## src/rtl/pic_frame_ctrl.sv

```systemverilog
//------------------------------------------------------------------------------
// pic_frame_ctrl
//   Frame-level controller behind the serial byte decoder. Hunts for a sync
//   byte, collects a fixed-length frame with an inter-byte timeout, verifies
//   an 8-bit additive checksum and publishes good frames via a ping-pong
//   buffer that the host reads and acknowledges.
//   Optional statistics counters: define PIC_FRAME_STATS_EN.
//   Rev 1.0 - initial release
//------------------------------------------------------------------------------
`default_nettype none

module pic_frame_ctrl #(
  parameter int unsigned FRAME_LEN   = 8,
  parameter logic [7:0]  SYNC_BYTE   = 8'hA5,
  parameter logic [15:0] TIMEOUT_CYC = 16'd40000
) (
  input  logic        clock_system,
  input  logic        Rst,
  input  logic        ctrl_en,
  input  logic [7:0]  recv_data_m2,
  input  logic        recv_data_m2_finish,
  output logic        frame_valid,
  input  logic [3:0]  frame_rd_addr,
  output logic [7:0]  frame_rd_data,
  input  logic        frame_ack,
  output logic        busy,
  output logic        err_sync,
  output logic        err_timeout,
  output logic        err_csum,
  output logic        err_overrun,
  output logic [15:0] frame_good_cnt,
  output logic [15:0] frame_err_cnt
);

  localparam int unsigned IW       = $clog2(FRAME_LEN);
  localparam logic [3:0]  LAST_IDX = 4'(FRAME_LEN - 1);
  localparam logic [15:0] TMO_LAST = TIMEOUT_CYC - 16'd1;

  typedef enum logic [3:0] {
    ST_IDLE    = 4'b0001,
    ST_HUNT    = 4'b0010,
    ST_COLLECT = 4'b0100,
    ST_CHECK   = 4'b1000
  } state_t;

  state_t                          state_q;
  logic [1:0][FRAME_LEN-1:0][7:0]  bank_q;
  logic                            bank_sel_q;   // bank currently published
  logic [3:0]                      idx_q;
  logic [15:0]                     timeout_q;
  logic [7:0]                      csum_q;
  logic [7:0]                      rx_csum_q;
  logic                            frame_valid_q;
  logic                            busy_q;
  logic                            err_sync_q;
  logic                            err_timeout_q;
  logic                            err_csum_q;
  logic                            err_overrun_q;

  logic w_work;
  logic w_csum_ok;
  logic w_valid_eff;
  logic w_publish;

  // The work bank is always the one not shown to the host.
  assign w_work      = ~bank_sel_q;
  assign w_csum_ok   = (csum_q == rx_csum_q);
  // An ack arriving together with the check frees the buffer for this frame.
  assign w_valid_eff = frame_valid_q & ~frame_ack;
  assign w_publish   = (state_q == ST_CHECK) & ctrl_en & w_csum_ok & ~w_valid_eff;

  // Frame state machine, ping-pong buffer and registered error pulses.
  always_ff @(posedge clock_system or negedge Rst) begin
    if (!Rst) begin
      state_q       <= ST_IDLE;
      bank_q        <= '0;
      bank_sel_q    <= 1'b0;
      idx_q         <= 4'd0;
      timeout_q     <= 16'd0;
      csum_q        <= 8'h00;
      rx_csum_q     <= 8'h00;
      frame_valid_q <= 1'b0;
      busy_q        <= 1'b0;
      err_sync_q    <= 1'b0;
      err_timeout_q <= 1'b0;
      err_csum_q    <= 1'b0;
      err_overrun_q <= 1'b0;
    end else begin
      err_sync_q    <= 1'b0;
      err_timeout_q <= 1'b0;
      err_csum_q    <= 1'b0;
      err_overrun_q <= 1'b0;

      // Ack releases the frame; a publish later in this block overrides it.
      if (frame_ack) begin
        frame_valid_q <= 1'b0;
      end

      if (!ctrl_en) begin
        state_q <= ST_IDLE;
        busy_q  <= 1'b0;
      end else begin
        case (state_q)
          ST_IDLE: begin
            state_q <= ST_HUNT;
            busy_q  <= 1'b0;
          end

          ST_HUNT: begin
            if (recv_data_m2_finish) begin
              if (recv_data_m2 == SYNC_BYTE) begin
                bank_q[w_work][0] <= recv_data_m2;
                csum_q            <= recv_data_m2;
                idx_q             <= 4'd1;
                timeout_q         <= 16'd0;
                state_q           <= ST_COLLECT;
                busy_q            <= 1'b1;
              end else begin
                err_sync_q <= 1'b1;
              end
            end
          end

          ST_COLLECT: begin
            if (recv_data_m2_finish) begin
              bank_q[w_work][idx_q[IW-1:0]] <= recv_data_m2;
              timeout_q                     <= 16'd0;
              if (idx_q == LAST_IDX) begin
                rx_csum_q <= recv_data_m2;
                state_q   <= ST_CHECK;
              end else begin
                csum_q <= csum_q + recv_data_m2;
                idx_q  <= idx_q + 4'd1;
              end
            end else if (timeout_q == TMO_LAST) begin
              err_timeout_q <= 1'b1;
              state_q       <= ST_HUNT;
              busy_q        <= 1'b0;
            end else begin
              timeout_q <= timeout_q + 16'd1;
            end
          end

          ST_CHECK: begin
            state_q <= ST_HUNT;
            busy_q  <= 1'b0;
            if (w_publish) begin
              bank_sel_q    <= w_work;
              frame_valid_q <= 1'b1;
            end else if (w_csum_ok) begin
              err_overrun_q <= 1'b1;
            end else begin
              err_csum_q <= 1'b1;
            end
          end

          default: begin
            state_q <= ST_IDLE;
            busy_q  <= 1'b0;
          end
        endcase
      end
    end
  end

  // Host read port: published bank, zero outside the frame.
  always_comb begin
    frame_rd_data = 8'h00;
    if (frame_rd_addr <= LAST_IDX) begin
      frame_rd_data = bank_q[bank_sel_q][frame_rd_addr[IW-1:0]];
    end
  end

  assign frame_valid = frame_valid_q;
  assign busy        = busy_q;
  assign err_sync    = err_sync_q;
  assign err_timeout = err_timeout_q;
  assign err_csum    = err_csum_q;
  assign err_overrun = err_overrun_q;

`ifdef PIC_FRAME_STATS_EN
  logic [15:0] good_cnt_q;
  logic [15:0] err_cnt_q;
  logic        w_any_err;

  assign w_any_err = err_sync_q | err_timeout_q | err_csum_q | err_overrun_q;

  // Saturating good-frame and error-event counters.
  always_ff @(posedge clock_system or negedge Rst) begin
    if (!Rst) begin
      good_cnt_q <= 16'h0000;
      err_cnt_q  <= 16'h0000;
    end else begin
      if (w_publish && (good_cnt_q != 16'hFFFF)) begin
        good_cnt_q <= good_cnt_q + 16'd1;
      end
      if (w_any_err && (err_cnt_q != 16'hFFFF)) begin
        err_cnt_q <= err_cnt_q + 16'd1;
      end
    end
  end

  assign frame_good_cnt = good_cnt_q;
  assign frame_err_cnt  = err_cnt_q;
`else
  assign frame_good_cnt = 16'h0000;
  assign frame_err_cnt  = 16'h0000;
`endif

endmodule

`default_nettype wire

```

## config.mk

```make
export PLATFORM = asap7
export DESIGN_NAME = pic_frame_ctrl
export DESIGN_NICKNAME = d
export VERILOG_FILES = /design/src/rtl/pic_frame_ctrl.sv
export SDC_FILE = /design/constraint.sdc
export NUM_CORES = 1
export LEC_CHECK = 0
export BUFFER_PORTS_ARGS = -buffer_cell BUFx2_ASAP7_75t_R
export CORE_MARGIN = 0.5
export CORE_UTILIZATION = 25
export CORNER = TC
export DETAILED_ROUTE_END_ITERATION = 8
export GPL_ROUTABILITY_DRIVEN = 0
export SLEW_MARGIN = 20
export SYNTH_ARGS = -nofsm -noshare
export SYNTH_HDL_FRONTEND = slang
export SYNTH_SLANG_ARGS = --single-unit
```

## constraint.sdc

```tcl
# times in ps, capacitances in fF
create_clock -name clock_system -period 310 [get_ports clock_system]
set_input_delay 15.5 -clock clock_system [delete_from_list [all_inputs] [get_ports clock_system]]
set_output_delay 15.5 -clock clock_system [all_outputs]
set_load 5 [all_outputs]
```

# Yosys cells after proc, flatten, opt, wreduce, memory -nomap -nowiden
# Index checks and enable logic that the tools add are counted.
[totals]
register_bits = 175
inputBits = 17
word_cells = 140
[op_classes]
add_sub_neg = 3
n_lt_le_gt_ge = 7
eq_ne = 19
n_mux = 65
bitwise_logic = 7
reduce_logical = 11
[op_table]
columns = ["cell", "n"]
rows = [
  ["2-to-1 mux 128 bit", 3],
  ["bitwise mux 128 bit", 2],
  ["one-hot mux 128 bit (2 select lines)", 1],
  ["2-to-1 mux 64 bit", 3],
  ["demux 64 bit (select 1 bit)", 2],
  ["2-to-1 mux 16 bit", 4],
  ["2-to-1 mux 8 bit", 8],
  ["2-to-1 mux 4 bit", 10],
  ["one-hot mux 16 bit (2 select lines)", 1],
  ["2-to-1 mux 1 bit", 25],
  ["binary-select mux 8 bit (select 3 bit)", 1],
  ["demux 8 bit (select 3 bit)", 1],
  ["adder 16 x 1 -> 16 bit (second input constant)", 1],
  ["equality test 16 bit (second input constant)", 1],
  ["one-hot mux 8 bit (2 select lines)", 1],
  ["inequality test 3 bit (second input constant)", 5],
  ["one-hot mux 4 bit (3 select lines)", 1],
  ["AND reduction 4 bit", 3],
  ["AND reduction 5 bit", 2],
  ["adder 8 bit", 1],
  ["equality test 4 x 3 -> 1 bit (second input constant)", 2],
  ["equality test 8 bit", 1],
  ["equality test 8 bit (second input constant)", 1],
  ["less-than comparator 3 x 4 -> 1 bit (second input constant)", 2],
  ["other kinds (19)", 30],
]

# Logic depth before layout (Yosys ltp)
# Gate-level depths: netlist of the first run.
[depth]
word_depth = 9
ltp_mapped = 11
depth_no_buf = 10

# Least setup slack after synthesis of the first run
# No wires, ideal clock.
[synth_timing]
path_kind = "flip-flop to flip-flop"
startpoint = "reg timeout_q[1]"
endpoint = "reg timeout_q[15]"
setup_time_ps = 18.6
arrival_ps = 322.0
required_ps = 291.4
path_slack_ps = -30.5
stages_incl_launch_ff = 8
n_path_buf = 0
period_less_slack_ps = 340.5
cell_sequence = "DFFASRHQNx1 OR4x1 OR3x1 OR5x1 NOR2x2 AND5x1 XNOR2x1 AND2x4"
[synth_via]
elab_chain_len = 4
[synth_rtl]
columns = ["element", "line", "rtl"]
rows = [
  ["start: declaration", "50", "logic [15:0] timeout_q;"],
  ["start signal: assignment", "140", "timeout_q <= timeout_q + 16'd1;"],
  ["adder 16 x 1 -> 16 bit", "140", ""],
  ["2-to-1 mux 16 bit", "135", "end else if (timeout_q == TMO_LAST) begin"],
  ["2-to-1 mux 16 bit", "125", "if (recv_data_m2_finish) begin"],
  ["one-hot mux 16 bit (2 select lines)", "103", "case (state_q)"],
]
# Several ways; a longest one is shown, not always the timed one. The select of a mux whose other input is x is not followed.
# A chain may end at the register's enable or synchronous reset.

# Final worst setup path of the first run
[layout_timing]
startpoint = "reg bank_sel_q"
endpoint = "out frame_rd_data[1]"
[layout_via]
elab_chain_len = 5
[layout_rtl]
columns = ["element", "line", "rtl"]
rows = [
  ["start: declaration", "48", "logic bank_sel_q;"],
  ["start signal: assignment", "148", "bank_sel_q <= w_work;"],
  ["2-to-1 mux 64 bit (not written as such) (2 in series)", "170", "frame_rd_data = bank_q[bank_sel_q][frame_rd_addr[IW-1:0]];"],
  ["binary-select mux 8 bit (select 3 bit)", "170", ""],
  ["2-to-1 mux 8 bit (not written as such)", "170", ""],
  ["2-to-1 mux 8 bit", "169", "if (frame_rd_addr <= LAST_IDX) begin"],
  ["end: declaration", "24", "output logic [7:0] frame_rd_data,"],
]
# Every way passes these cells. The select of a mux whose other input is x is not followed.

==> qor.log, run 1 <==
[final_layout] Antenna Cells 0
[yosys] cells taking the most area after synthesis DFFASRHQNx1 (45%), AO21x1 (9.3%), NOR2x1 (6.7%), OA21x2 (5.0%), NAND2x1 (4.4%)
[yosys] number of distinct library cell variants in the gate-level netlist after synthesis 42
[sta] final period utilization 1.222
[critical_path] CP max-delay cell DFFASRHQNx1
[clock_tree] clock tree buffer depth 2
[clock_tree] CTS sink cnt 175
[worst_hold_path] hold_sp recv_data_m2[7]
[clock_tree] CTS root buf BUFx8
[final_layout] share of final-layout standard cells stronger than drive strength 1 0.3319
[clock_tree] insertion delay to the later sink of the worst-skew pair 80 ps
[sta] Finish-stage setup viols 33
[critical_path] CP Class flop to primary output
[place] Port Buffer Count 30
[yosys] sequential share of the synthesized area 0.4507
[worst_hold_path] worst hold endpoint bank_q[87]
[critical_path] max incr delay on CP 58 ps
[drt] number of vias after detailed routing 10681
[floorplan] die footprint 638.3 um2
[global_route] GR Overflow Total 0
[power_and_ir_drop] power per standard cell area 10640 nW/um2
[sta] total negative setup slack -879.5 ps
[drt] Antenna Nets Post-Route 0
[global_route] largest net degree at the start of global routing 65
[yosys] number of synthesized register bits 175
[critical_path] data arrival time of the worst path 363 ps
[final_layout] area of combinational cells with multiple inputs 70.45 um2
[sta] Peak Freq 2639 MHz
[critical_path] slack of the worst reg-to-reg path -30 ps
[sta] Final min period 378.9 ps
[run] max-cap violation count 0
[yosys] biggest area consumer among synthesized cells DFFASRHQNx1
[critical_path] CP Capture Type primary output
[yosys] share of flip-flops with an asynchronous set or reset after synthesis 1.000
[global_route] total global routing track utilization 0.06486
[floorplan] core box area 581.3 um2
[critical_path] number of buffers and inverters on the critical path 3
[drt] Pre-Repair DR Iteration Count 3
[clock_tree] clock tree from TritonCTS built
[power_and_ir_drop] LEAKAGE 161.3 nW
[clock_tree] CTS H-Tree Depth 4
[drt] DR WL/cell 2.262 um
[status] outcome finished with violations
[sta] Fin. Hold Viols 0
[critical_path] length in cells of the worst reg-to-reg path 8
[critical_path] Cell Chain, Critical Path BUFx6f, BUFx12f, NAND2x2, OA211x2, OR3x1, OA211x2, OA21x2, BUFx6f
[sta] remaining max-slew budget at the tightest pin 0.6414
[power_and_ir_drop] worst-case vdd ir drop 4809 uV
[sta] unrepaired setup endpoints after global routing yes
[global_route] number of global-route vias before repair 9227
[floorplan] width of the die 25.27 um
[global_route] wire length of the first global-routing pass 5.216 mm
[drt] total wirelength of the detailed-routed design 3.470 mm
[final_layout] final net count 1361
[drt] DRC Markers 0
[yosys] synthesized area per cell 0.1389 um2
[yosys] number of synthesis warnings 1
[worst_hold_path] class of the tightest hold or removal check input port to flop
[final_layout] fill cell total of the finished layout 2542
[yosys] most frequently used flop master after synthesis DFFASRHQNx1
[drt] starting DRC count in detailed routing 328
[yosys] summed instance area of the synthesized netlist 147.2 um2
[floorplan] chip height 25.27 um
[power_and_ir_drop] overall power after layout 1.920 mW
[sta] Worst Tran Pin Value 114.8 ps
[final_layout] area growth from synthesis to final layout 22.63%
[clock_tree] post-CTS clock slew at the launch and capture registers of the worst setup and hold paths 17 ps
[worst_hold_path] cell count of the worst hold path 3
[critical_path] critical path launch point type flop
[floorplan] initial standard-cell utilization of the core 0.2532
[critical_path] worst r2r src timeout_q[0]
[drt] number of vias per cell after detailed routing 6.963
[status] violations in the final reports negative setup slack
[critical_path] capturing point of the worst reg2reg path timeout_q[15]
[critical_path] worst-path maximum fanout 8
[yosys] count of mapped cells out of synthesis 1060
[yosys] Yosys top cell area share 0.4507
[floorplan] num rows 89
[final_layout] end-of-flow core utilization 0.3105
[place] sum of net half-perimeters after detailed placement 2.215 mm
[clock_tree] total CTS buffers 17
[critical_path] family with the most delay on the worst path compound AO/OA/AOI/OAI gates
[sta] setup slack of the critical path after layout -68.92 ps
[floorplan] # IOs 63
[sta] Slew Limit Fails 0
[critical_path] data required time of the worst path 295 ps
[final_layout] area taken by flip-flops and latches 66.34 um2
[sta] post-route clock skew 7.153 ps
[worst register-to-register path: cells and delay by family (launching register included)]
| family | cells | stage delay, ps |
|---|---|---|
| xor+xnor | 1 | 23 |
| simple gates | 6 | 215 |
| flops | 1 | 61 |
| buf+inv | 1 | 21 |
[metal layers]
layer / vias up / track usage / routed length (um) / part of all wire
M1: 3856 / - / - / -
M2: 6208 / 0.1705 / 1493 / 0.43
M3: 571 / 0.1218 / 1644 / 0.47
M4: 46 / 0.01672 / 296 / 0.085
M5: 0 / 0.008897 / 37 / 0.011
M6: 0 / 0 / 0 / 0
M7: - / 0 / 0 / 0
[cell usage after synthesis, types with 2 or more instances]
master / count
DFFASRHQNx1: 175
AO21x1: 156
NOR2x1: 112
BUFx2: 84
INVx1: 77
NAND2x1: 74
OA21x2: 72
AND2x2: 53
OA211x2: 44
OAI21x1: 32
AND3x1: 26
BUFx3: 22
OR3x1: 19
AND4x1: 16
XNOR2x2: 14
OR4x1: 8
XNOR2x1: 7
AND5x1: 6
AND2x4: 5
AOI21x1: 5
INVx2: 5
MAJx2: 5
OR2x2: 5
AO22x1: 4
BUFx6f: 4
AND3x2: 3
AO221x1: 3
OR5x1: 3
AND4x2: 2
AOI22x1: 2
BUFx4f: 2
NOR2x2: 2
NOR3x1: 2
NOR3x2: 2
XOR2x2: 2
[layout by cell type, fill, tap and decap left out, types with 19 or more instances in the layout]
| cell | netlist | routed |
|---|---|---|
| AND2x2 | 53 | 51 |
| TIEHIx1 | 1 | 175 |
| DFFASRHQNx1 | 175 | 175 |
| BUFx2 | 84 | 41 |
| OR3x1 | 19 | 19 |
| AO21x1 | 156 | 156 |
| INVx1 | 77 | 76 |
| NAND2x2 | 1 | 20 |
| NAND2x1 | 74 | 55 |
| TIELOx1 | 1 | 32 |
| OAI21x1 | 32 | 32 |
| NOR2x1 | 112 | 107 |
| BUFx6f | 4 | 36 |
| OA211x2 | 44 | 45 |
| BUFx3 | 22 | 82 |
| AND3x1 | 26 | 23 |
| OA21x2 | 72 | 72 |
[repair_timing]
| action | in CTS | in global routing |
|---|---|---|
| pin swaps | 24 | 25 |
| hold endpoints to repair | 97 | 0 |
| setup buffers | 5 | 17 |
| cloned | 7 | 4 |
| endpoints found under the setup margin | 73 | 131 |
| hold buffers | 17 | 0 |
[cell families after synthesis]
kind of cell | Yosys count | synth area share
AOI/OAI and AO/OA | 320 | 0.2177
other | 2 | 0.0005943
DFF | 175 | 0.4507
xor gates and xnor gates | 23 | 0.02575
buffers and inverters | 194 | 0.08508
adders and majority gates | 6 | 0.005844
and+or+nand+nor | 340 | 0.2143
[sequential cells by signal, indices dropped and copies added (netlist names)]
name / flops
rx_csum_q: 8
bank_q: 128
err_csum: 1
state_q: 4
busy: 1
err_timeout: 1
timeout_q: 16
frame_valid: 1
err_sync: 1
bank_sel_q: 1
idx_q: 4
csum_q: 8
err_overrun: 1
[cell type report]
type / count / area share
Tie cell: 207 / 0.05016
Clock buffer: 22 / 0.03400
Timing Repair Buffer: 170 / 0.09716
Tap cell: 178 / 0.02875
Multi-Input combinational cell: 690 / 0.3903
Sequential cell: 175 / 0.3675
Clock inverter: 10 / 0.01171
Inverter: 82 / 0.02043
[metrics by stage]
stage                     setup slack [ps]  std cells  cell area, um2  hold slack [ps]
after detailed placement            -25.14       1452           164.8            44.47
after global placement              -20.71       1452           164.8            45.09
after CTS                           -67.06       1513           177.4            1.044
after floorplan                     -23.87       1265           158.3           -11.17
final                               -68.92       1534           180.5           0.6001
after global routing                -76.86       1534           180.5           0.7229
[power breakdown]
part	internal (mW)	switching (mW)
sequential	0.663	0.0490
clock	0.437	0.313
combinational	0.230	0.229
[worst max-delay path by stage]
stage | from | end | slack [ps] | depth (start not counted)
after CTS | bank_sel_q | frame_rd_data[1] | -67 | 8
after global placement | timeout_q[3] | timeout_q[11] | -21 | 7
after detailed placement | timeout_q[3] | timeout_q[11] | -25 | 7
after floorplan | state_q[1] | timeout_q[1] | -24 | 8
final | bank_sel_q | frame_rd_data[1] | -69 | 8
after global routing | bank_sel_q | frame_rd_data[5] | -77 | 9
Note: power is estimated with default switching activity, not from simulation.
==> run 2, diff against run 1 <==
MAX_ROUTING_LAYER = M5   (was default)
==> run 2 against run 1 <==
The run still ends with negative setup slack unresolved. Non-clock buffer count decreased by 7. Hold slack improved by 1.2 ps. Flip-flop and latch count unchanged. Wire length increased by 0.43%. Clock-buffer cell count decreased by 2. Critical endpoint is now frame_rd_data[4]. Largest cell class unchanged.
==> qor.log, run 2 (same netlist as run 1, synthesis figures left out) <==
[status] outcome finished with violations
[status] violations in the final reports negative setup slack
[sta] Fin. Hold Viols 0 [unchanged]
[drt] M2 routed wirelength after detailed routing 1.490 mm [-0.20%]
[power_and_ir_drop] worst-case vdd ir drop 4790 uV [-0.39%]
[sta] unrepaired setup endpoints after global routing yes
[critical_path] number of buffers and inverters on the critical path 3 [unchanged]
[sta] post-route clock skew 7.257 ps [+0.1046 ps]
[place] Cell Count Post-Placement 1451 [-0.069%]
[critical_path] family with the most delay on the worst path compound AO/OA/AOI/OAI gates
[floorplan] width of the die 25.27 um [unchanged]
[clock_tree] CTS root buf BUFx8
[run] max-cap violation count 0 [unchanged]
[clock_tree] total CTS buffers 17 [unchanged]
[floorplan] die footprint 638.3 um2 [unchanged]
[sta] Finish-stage setup viols 39 [+18%]
[clock_tree] clock tree from TritonCTS built
[critical_path] CP Capture Type primary output
[drt] number of vias after detailed routing 10656 [-0.23%]
[final_layout] area growth from synthesis to final layout 21.87%
[place] Port Buffer Count 30 [unchanged]
[place] sum of net half-perimeters after detailed placement 2.213 mm [-0.13%]
[power_and_ir_drop] LEAKAGE 160.7 nW [-0.37%]
[sta] Final min period 380.4 ps [+1.452 ps]
[floorplan] core box area 581.3 um2 [unchanged]
[clock_tree] CTS H-Tree Depth 4 [unchanged]
[drt] Antenna Nets Post-Route 0 [unchanged]
[floorplan] num rows 89 [unchanged]
[floorplan] chip height 25.27 um [unchanged]
[sta] Worst Tran Pin Value 180.9 ps [+66.15 ps]
[critical_path] worst-path maximum fanout 8 [unchanged]
[critical_path] CP Class flop to primary output
[drt] DR WL/cell 2.281 um [+0.83%]
[clock_tree] clock tree buffer depth 2 [unchanged]
[global_route] wire length of the first global-routing pass 5.196 mm [-0.38%]
[final_layout] end-of-flow core utilization 0.3086 [-0.001932]
[final_layout] registers with the most flip-flops bank_q x128, timeout_q x16
[drt] starting DRC count in detailed routing 231 [-30%]
[clock_tree] insertion delay to the later sink of the worst-skew pair 81 ps [about the same]
[sta] Peak Freq 2629 MHz [-0.38%]
[final_layout] register bank with the most flops bank_q
[final_layout] area taken by flip-flops and latches 66.34 um2 [unchanged]
[critical_path] data required time of the worst path 295 ps [about the same]
[power_and_ir_drop] power per standard cell area 10550 nW/um2 [-0.84%]
[critical_path] data arrival time of the worst path 365 ps [about the same]
[global_route] GR Overflow Total 0 [unchanged]
[global_route] total global routing track utilization 0.08381 [+0.01895]
[final_layout] fin cells 1528 [-0.39%]
[final_layout] share of final-layout standard cells stronger than drive strength 1 0.3296 [-0.002229]
[sta] Slew Limit Fails 0 [unchanged]
[final_layout] highest-count cells in the layout ignoring fill and taps DFFASRHQNx1 (175), TIEHIx1 (175), AO21x1 (156)
[critical_path] CP max-delay cell DFFASRHQNx1
[drt] Pre-Repair DR Iteration Count 3 [unchanged]
[sta] remaining max-slew budget at the tightest pin 0.4347 [-0.2067]
[worst_hold_path] class of the tightest hold or removal check input port to flop
[final_layout] area of combinational cells with multiple inputs 70.52 um2 [+0.10%]
[final_layout] Antenna Cells 0 [unchanged]
[critical_path] Cell Chain, Critical Path BUFx6f, BUFx12f, NAND2x1, OA211x2, OR3x1, OA211x2, OA21x2, BUFx6f
[clock_tree] CTS sink cnt 175 [unchanged]
[final_layout] fill cell total of the finished layout 2539 [-0.12%]
[clock_tree] post-CTS clock slew at the launch and capture registers of the worst setup and hold paths 15 ps [-2 ps]
[sta] final period utilization 1.227 [+0.004684]
[critical_path] max incr delay on CP 66 ps [+8 ps]
[global_route] largest net degree at the start of global routing 61 [-6.2%]
[drt] total wirelength of the detailed-routed design 3.485 mm [+0.43%]
[drt] M3 Routed Length 1.633 mm [-0.67%]
[final_layout] final net count 1355 [-0.44%]
[floorplan] # IOs 63 [unchanged]
[critical_path] critical path launch point type flop
[drt] DRC Markers 0 [unchanged]
[drt] number of vias per cell after detailed routing 6.974 [+0.16%]
[drt] routed length on M4 326 um [+10%]
[final_layout] Largest register FFs 128 [unchanged]
[sta] setup slack of the critical path after layout -70.37 ps [-1.452 ps]
[global_route] number of global-route vias before repair 9344 [+1.3%]
[floorplan] initial standard-cell utilization of the core 0.2532 [unchanged]
-- run 2: where the power goes --
group | total (mW) | switching (mW) | leakage, nW | internal [mW]
clock network | 0.728 | 0.313 | 10.6 | 0.415
registers | 0.711 | 0.0487 | 34.0 | 0.663
logic | 0.453 | 0.229 | 116 | 0.224
-- run 2: layout make-up --
class	instances	share of cell area
clock buffer	20	0.03210
tap	178	0.02893
timing repair buffer	163	0.09566
sequential	175	0.3698
tie	207	0.05047
clock inverter	12	0.009184
multi-input combinational	691	0.3931
inverter	82	0.02073
-- run 2: per-layer routing --
metal  share of wire  track usage
M7                 0            -
M6                 0            -
M5            0.0098     0.008145
M4             0.094      0.01841
M3              0.47       0.1208
M2              0.43       0.1687
-- run 2: path summary, 6_finish.rpt --
| path | startpoint | to | slack [ps] | cells after the start |
|---|---|---|---|---|
| worst max register to register | timeout_q[3] | timeout_q[8] | -25 | 8 |
| max in group asynchronous | Rst | bank_q[124] | 223 | 5 |
| worst min register to register | idx_q[3] | idx_q[3] | 60 | 1 |
| worst max-delay path | bank_sel_q | frame_rd_data[4] | -70 | 8 |
| min in group asynchronous | Rst | timeout_q[4] | 12 | 5 |
| worst min-delay path | recv_data_m2[4] | bank_q[84] | 2 | 3 |
-- run 2: worst min-delay path, cell delays in order --
cell,delay (ps)
BUFx2,17
BUFx3,33
AO21x1,29
-- run 2: metrics by stage --
stage | setup TNS [ps] | hold WS (ps) | area [um2] | setup WS, ps | total power, mW
after floorplan | -263.7 | -11.17 | 158.3 | -23.87 | 1.056
after global placement | -135.2 | 41.35 | 164.7 | -20.83 | 1.153
after detailed placement | -195.3 | 40.58 | 164.7 | -21.54 | 1.157
after CTS | -752.5 | 0.7581 | 176.4 | -71.40 | 1.893
after global routing | -1171 | 1.202 | 179.4 | -79.78 | 1.945
final | -829.4 | 1.770 | 179.4 | -70.37 | 1.892
-- run 2: timing repair --
item                                   CTS  global route
pin swaps                               36            22
endpoints found under the hold margin   94             0
cloned                                   6             8
setup endpoints to repair               76           127
hold buffers                            16             0
setup buffers                            6            10
